--- src/rtl/csa_accum_ctrl.sv ---
// csa_accum_ctrl: sequencer for a multi-operand carry-save accumulator.
// Each accepted operand goes through one 3:2 compression into a registered
// (sum, carry) pair. After the last operand, one carry-propagate add resolves
// the pair, and the result is offered on a valid/ready output.
// Optional build macro: CSA_ACCUM_SIGNED_EN (sign-extend operands instead of
// zero-extending them).
module csa_accum_ctrl #(
   parameter int unsigned WIDTH = 16,
   parameter int unsigned CNT_W = 8,
   parameter int unsigned ACC_W = 24
) (
   input  logic             clk,
   input  logic             rst,
   input  logic             start,
   input  logic [CNT_W-1:0] len,
   input  logic             in_valid,
   output logic             in_ready,
   input  logic [WIDTH-1:0] in_data,
   output logic             out_valid,
   input  logic             out_ready,
   output logic [ACC_W-1:0] out_sum,
   output logic             busy
);

   typedef enum logic [1:0] {StIdle, StAccum, StResolve, StDone} state_e;

   state_e           state_q, state_d;
   logic [CNT_W-1:0] cnt_q, cnt_d;
   logic [ACC_W-1:0] s_q, s_d;
   logic [ACC_W-1:0] c_q, c_d;
   logic [ACC_W-1:0] sum_q, sum_d;
   logic [ACC_W-1:0] x;
   logic [ACC_W-1:0] maj;

`ifdef CSA_ACCUM_SIGNED_EN
   assign x = ACC_W'($signed(in_data));
`else
   assign x = ACC_W'(in_data);
`endif

   // The majority term is stored pre-shifted, so S + C always equals the running total.
   assign maj = (s_q & c_q) | (s_q & x) | (c_q & x);

   assign busy    = (state_q != StIdle);
   assign out_sum = sum_q;

   // Next-state, datapath update and handshake outputs
   always_comb begin
      state_d   = state_q;
      cnt_d     = cnt_q;
      s_d       = s_q;
      c_d       = c_q;
      sum_d     = sum_q;
      in_ready  = 1'b0;
      out_valid = 1'b0;
      unique case (state_q)
         StIdle: begin
            if (start) begin
               if (len != '0) begin
                  cnt_d   = len;
                  s_d     = '0;
                  c_d     = '0;
                  state_d = StAccum;
               end else begin
                  // An empty stream goes straight to the output with a zero result.
                  sum_d   = '0;
                  state_d = StDone;
               end
            end
         end
         StAccum: begin
            in_ready = 1'b1;
            if (in_valid) begin
               s_d   = s_q ^ c_q ^ x;
               c_d   = maj << 1;
               cnt_d = cnt_q - CNT_W'(1);
               if (cnt_q == CNT_W'(1)) begin
                  state_d = StResolve;
               end
            end
         end
         StResolve: begin
            sum_d   = s_q + c_q;
            state_d = StDone;
         end
         StDone: begin
            out_valid = 1'b1;
            if (out_ready) begin
               state_d = StIdle;
            end
         end
         default: state_d = StIdle;
      endcase
   end

   // State and datapath registers; reset drops any in-flight stream
   always_ff @(posedge clk or posedge rst) begin
      if (rst) begin
         state_q <= StIdle;
         cnt_q   <= '0;
         s_q     <= '0;
         c_q     <= '0;
         sum_q   <= '0;
      end else begin
         state_q <= state_d;
         cnt_q   <= cnt_d;
         s_q     <= s_d;
         c_q     <= c_d;
         sum_q   <= sum_d;
      end
   end

endmodule

--- config.mk ---
export PLATFORM = asap7
export DESIGN_NAME = csa_accum_ctrl
export DESIGN_NICKNAME = d
export VERILOG_FILES = /design/src/rtl/csa_accum_ctrl.sv
export SDC_FILE = /design/constraint.sdc
export NUM_CORES = 1
export LEC_CHECK = 0
export BUFFER_PORTS_ARGS = -buffer_cell BUFx4_ASAP7_75t_R
export CAP_MARGIN = 20
export CORE_ASPECT_RATIO = 1.5
export CORE_UTILIZATION = 30
export CORNER = TC
export DETAILED_ROUTE_END_ITERATION = 8
export PLACE_DENSITY_LB_ADDON = 0.1
export SLEW_MARGIN = 20
export SYNTH_ARGS = -nofsm -noshare
export SYNTH_HDL_FRONTEND = slang
export SYNTH_SLANG_ARGS = --single-unit
--- constraint.sdc ---
# times in ps, capacitances in fF
create_clock -name clk -period 400 [get_ports clk]
set_input_delay 120 -clock clk [delete_from_list [all_inputs] [get_ports clk]]
set_output_delay 120 -clock clk [all_outputs]
set_load 2 [all_outputs]
==> metrics, run 1 <==
status=finished, final reports clean; design area=between 100 and 150 sq um; pre-CTS WS=approximately 20 ps; Hold Crit Class=flip-flop to flip-flop; Layout Cells excl Fill=924; crit end category=flip-flop; proportion of layout cells with a drive suffix above 1=0.3568; area of the multi-input gates=roughly 52 sq um; DPL Wire Length=between 1500 and 2000 microns; Cell Rows=78; final hold viol count=0; cell type with the highest aggregate area in the netlist=DFFASRHQNx1; CP Class=flip-flop to flip-flop; CORE AREA=295.7 sq um; routed wire length=between 2000 and 2500 microns; maximum clock path buffer count=2; Die H=~23 microns; Yosys cell types=39; crit path time final=373.4 ps; Top Ports=56; endpoints failing setup=0; largest net degree at the start of global routing=between 50 and 60; Synth Cell Area=roughly 90 sq um; # resized after CTS=0; Slew Limit Fails=0; Clk pin slew, worst setup/hold paths=28 ps; setup_tns=0 ps; I/O Buffers=between 50 and 60; Yosys warning count=1; first drt pass iteration count=4; worst r2r src=c_q[2]$_DFFE_PP0P_; Iter 0 DRT Violations=approximately 130; DIE AREA=around 370 sq um; CP startpoint kind=flip-flop; clk_skew=between 4 and 5 ps; Crit Reg-Reg Endpoint=out_sum[21]$_DFFE_PP0P_; pwr dens=between 15000 and 20000 nW/um^2; Commonest cells post-synth=DFFASRHQNx1, INVx1, OAI21x1, BUFx2; Register Area=between 30 and 40 sq um; Placed Cells=about 910; Cells after Synth=642; Crit path arrival time=~420 ps; dpl cell area=roughly 100 sq um; Starting Density=0.3031; nets@finish=a little under 800; # clock sinks=81; Die X=about 16 microns; synthesized flop and latch total=approximately 80; syn_area_per_cell=approximately 0.14 sq um; Synth Flop Type=DFFASRHQNx1; vias after detailed routing=between 6000 and 7000; fin worst setup slack=about 27 ps; unrepaired setup endpoints after global routing=no; maximum vdd ir drop=about 0.0042 V; H-tree depth=3; top cell type's share of synthesized area=0.3427; TritonCTS clock tree=done; gr ovfl total=0; max-cap violations=0; Final ANT Viol Nets=0; Root Buffer=BUFx4; vias in the first global route=6139; Area growth syn-to-layout=15.21%; CP endpoint=out_sum[21]$_DFFE_PP0P_; most frequent cell after synthesis=DFFASRHQNx1; synth top area cells=DFFASRHQNx1, OAI21x1, XNOR2x2; crit path launch=c_q[2]$_DFFE_PP0P_; CP max FO=4; Worst Tran Pin Value=between 100 and 150 ps; Clk Latency, worst-skew pair=between 60 and 70 ps; cells on worst reg2reg path=8; Max-slew headroom=0.5549; DRC viols=0; asr flop ratio synth=1.000; Final period util=0.9335; number of buffers created by CTS=9; wire per inst=roughly 2.4 microns; leak pwr=approximately 74 nW; CP required=451 ps; Routability Congestion=0.5573; total track usage=0.07358; first-pass GRT wire length=3405 microns; Max Freq=roughly 2700 MHz; n_diodes=0; reg2reg setup slack=27 ps; Seq/Total Area, Yosys=0.3427; Fill cells=roughly 1500; via-per-instance ratio=about 7
-- flip-flops by register name (all words and copies together), names as in the netlist --
| register | cells |
|---|---|
| cnt_q | 8 |
| state_q | 2 |
| c_q | 23 |
| out_sum | 24 |
| s_q | 24 |
-- repair_timing --
action / 4_1_cts / 5_1_grt
hold buffers: 0 / 0
setup buffers: 0 / 1
endpoints found under the setup margin: 0 / 1
-- report_power, final --
group / leakage (nW) / switching [mW] / total (mW) / internal [mW]
Combinational: 59.1 / 0.572 / 1.10 / 0.530
Clock: 1.90 / 0.0950 / 0.151 / 0.0563
Sequential: 13.1 / 0.144 / 0.507 / 0.363
Total: 74.1 / 0.811 / 1.76 / 0.949
-- layer usage --
metal	vias up	wire length [microns]	global-route usage
M5	0	71	0.02548
M6	0	0	0
M1	2415	-	-
M2	3747	801	0.1483
M3	281	1226	0.1633
M7	-	0	0
M4	53	129	0.01910
-- area by class of cell --
cell class	instances	area share
Clock buffer	10	0.01059
Multi-Input combinational cell	454	0.5057
Timing Repair Buffer	83	0.08036
Tap cell	156	0.04406
Inverter	53	0.02260
Clock inverter	6	0.004943
Sequential cell	81	0.2974
Tie cell	81	0.03432
-- logic make-up (layout without fill, tap and decap cells) --
| group | after synthesis | after routing | share of synthesized area |
|---|---|---|---|
| adder cells (fa/ha/maj) | 30 | 30 | 0.04474 |
| flip-flops | 81 | 81 | 0.3427 |
| AND/OR/NAND/NOR | 169 | 169 | 0.1739 |
| buffers and inverters | 106 | 152 | 0.07419 |
| other | 1 | 81 | 0.0004881 |
| AO/OA/AOI/OAI | 195 | 195 | 0.2548 |
| XOR/XNOR | 60 | 60 | 0.1092 |
-- worst min path at each step --
stage               slack [ps]                    from  cells after the start                     end
floorplan                   55  out_sum[2]$_DFFE_PP0P_                      1  out_sum[2]$_DFFE_PP0P_
global placement            58      s_q[0]$_DFFE_PP0P_                      1      s_q[0]$_DFFE_PP0P_
detailed placement          58      s_q[0]$_DFFE_PP0P_                      1      s_q[0]$_DFFE_PP0P_
CTS                         57      s_q[0]$_DFFE_PP0P_                      1      s_q[0]$_DFFE_PP0P_
global route                59      s_q[0]$_DFFE_PP0P_                      1      s_q[0]$_DFFE_PP0P_
finish                      57      s_q[0]$_DFFE_PP0P_                      1      s_q[0]$_DFFE_PP0P_
-- cell usage in the layout (no fill, tap or decap), drive strengths merged --
cell and n:
AND2 14, OR5 4, AND3 17, AOI211 1
AO21 31, OA22 6, BUF 93, AOI221 2
FA 1, OR2 19, AO32 15, TIEHI 81
AOI21 12, AND4 7, OA21 37, OR4 13
AO22 1, DFFASRHQN 81, OA221 1, NOR3 2
OAI21 42, OAI22 20, OR3 36, MAJ 29
XOR2 20, OA211 16, INV 59, NOR2 13
AND5 6, NAND2 37, XNOR2 40, OA222 3
AOI22 2, NAND3 1, AO221 6
-- stage by stage --
stage | power, mW | utilization | hold WS [ps]
final | 1.760 | 0.3492 | 56.78
after global routing | 1.840 | 0.3492 | 59.40
after CTS | 1.776 | 0.3489 | 57.13
after detailed placement | 1.623 | 0.3434 | 58.33
after global placement | 1.618 | 0.3434 | 57.90
after floorplan | 1.436 | - | 55.41
-- critical path, stage by stage, from the launching register on --
cell         delay, ps
DFFASRHQNx1         75
INVx1               32
FAx1                37
MAJx2               37
MAJx2               33
OA211x2             40
OA21x2              35
OR5x1               44
NAND3x1             19
Note: power is estimated with default switching activity, not from simulation.
==> run 2, diff against run 1 <==
--- a/config.mk
+++ b/config.mk
@@ -7,6 +7,8 @@
 export LEC_CHECK = 0
 export BUFFER_PORTS_ARGS = -buffer_cell BUFx4_ASAP7_75t_R
 export CAP_MARGIN = 20
+export CELL_PAD_IN_SITES_DETAIL_PLACEMENT = 1
+export CELL_PAD_IN_SITES_GLOBAL_PLACEMENT = 2
 export CORE_ASPECT_RATIO = 1.5
 export CORE_UTILIZATION = 30
 export CORNER = TC
==> constraint.sdc (replaced) <==
# times in ps, capacitances in fF
create_clock -name clk -period 441 [get_ports clk]
set_input_delay 132.3 -clock clk [delete_from_list [all_inputs] [get_ports clk]]
set_output_delay 132.3 -clock clk [all_outputs]
set_load 2 [all_outputs]
==> metrics, run 2 (synthesized netlist as in run 1, its figures left out) <==
Final period util=0.8712; Area growth syn-to-layout=14.29%; Die H=around 23 microns; Cell Rows=78; CORE AREA=roughly 300 sq um; WHS Path Cells=1; via-per-instance ratio=7.125; TritonCTS clock tree=done; CP Class=flip-flop to flip-flop; Crit path arrival time=between 400 and 500 ps; CP max FO=4; # clock sinks=roughly 80; DPL Wire Length=1699 microns; Fill cells=about 1700; combinational power share=0.603; Sw Share=0.4578; Placed Cells=~900; Hold Path Origin=s_q[0]$_DFFE_PP0P_; status=finished, final reports clean; Root Buffer=BUFx4; clock share of power=0.099; critical path cell sequence=INVx1 > FAx1 > MAJx2 > MAJx2 > OA211x2 > OA21x2 > OR5x1 > NAND3x1; clk_skew=about 4.8 ps; Routability Congestion=0.5494; CP startpoint kind=flip-flop; gr ovfl total=0; Top Ports=56; Iter 0 DRT Violations=roughly 130; Max-slew headroom=0.4514; n_diodes=0; Flop pwr share=0.298; I/O Buffers=between 50 and 60; Worst Tran Pin Value=~180 ps; maximum clock path buffer count=2; leading cell types in the layout, fill and taps excluded=DFFASRHQNx1, TIEHIx1, BUFx4; max incr delay on CP=76 ps; Slew Limit Fails=0; unrepaired setup endpoints after global routing=no; pwr dens=~16000 nW/um^2; Final ANT Viol Nets=0; cells on worst reg2reg path=8; first-pass GRT wire length=about 3600 microns; CP required=around 500 ps; largest net degree at the start of global routing=between 80 and 90; Max Freq=approximately 2600 MHz; total track usage=0.07864; crit path launch=c_q[2]$_DFFE_PP0P_; proportion of layout cells with a drive suffix above 1=0.3466; endpoints failing setup=0; DRC viols=0; setup_tns=0 ps; maximum vdd ir drop=about 0.0025 V; Pint=872.6 uW; Post-CTS Setup Inserts=0; total power=1.610 mW; Clk pin slew, worst setup/hold paths=26 ps; first drt pass iteration count=4; Die X=16.11 microns; Starting Density=0.3031; crit path time final=between 300 and 400 ps; routed wire length=2387 microns; max-cap violations=0; Worst path slowest cell=DFFASRHQNx1; final hold viol count=0; Hold Crit Class=flip-flop to flip-flop; Clk Latency, worst-skew pair=69 ps; H-tree depth=3; crit end category=flip-flop; nets@finish=around 800; switching power=~740 uW; wire per inst=~2.6 microns; cell repeated most along the worst path=MAJx2; DIE AREA=approximately 370 sq um; number of buffers created by CTS=9; vias in the first global route=about 6300; leak pwr=just over 70 nW; Layout Cells excl Fill=~900; CTS hold repair buffers=0; worst r2r src=c_q[2]$_DFFE_PP0P_; WHS=around 58 ps; # resized after CTS=0; vias after detailed routing=approximately 6500
[run 2: power by group through the flow]
stage          logic [mW]  registers (mW)  clock network (mW)
4_1_cts             0.981           0.482               0.163
6_report            0.971           0.480               0.159
3_3_place_gp        0.970           0.487                   0
2_1_floorplan       0.905           0.397                   0
3_5_place_dp        0.978           0.489                   0
5_1_grt              1.02           0.492               0.170
[run 2: stage by stage]
stage,setup slack (ps),cell area [sq um],utilization
floorplan,85.55,93.11,-
global placement,47.20,100.5,0.3398
detailed placement,45.51,100.5,0.3398
CTS,52.69,102.4,0.3464
global route,41.98,102.4,0.3464
finish,56.79,102.4,0.3464
[run 2: cell type report]
cell class | instances | area [sq um] | share of cell area
tap | 156 | 4.549 | 0.04442
clock buffer | 15 | 1.866 | 0.01822
timing repair buffer | 71 | 7.130 | 0.06962
clock inverter | 1 | 0.07290 | 0.0007118
inverter | 53 | 2.333 | 0.02278
sequential | 81 | 30.71 | 0.2998
multi-input combinational | 454 | 52.21 | 0.5098
tie | 81 | 3.543 | 0.03460
[run 2: worst paths after layout]
path,end,slack [ps]
max reg2reg,out_sum[21]$_DFFE_PP0P_,57
min,s_q[0]$_DFFE_PP0P_,58
max in group asynchronous,s_q[7]$_DFFE_PP0P_,283
max,out_sum[21]$_DFFE_PP0P_,57
min reg2reg,s_q[0]$_DFFE_PP0P_,58
min in group asynchronous,s_q[20]$_DFFE_PP0P_,101
[run 2: per-layer routing]
metal  GRT usage  vias to the layer above  wire length (microns)  share of wire
M1             -                     2394                      -              -
M2        0.1608                     3857                    899           0.38
M3        0.1767                      199                   1322           0.55
M4       0.01524                       48                    100          0.042
M5       0.02699                        0                     66          0.028
M6             0                        0                      0              0
M7             0                        -                      0              0
[run 2: worst max-delay path, delay by kind of cell (launching register included)]
kind / cells / cell delay (ps)
simple gates: 2 / 67
flops: 1 / 76
fa+ha+maj: 3 / 109
buf+inv: 1 / 34
compound gates: 2 / 76
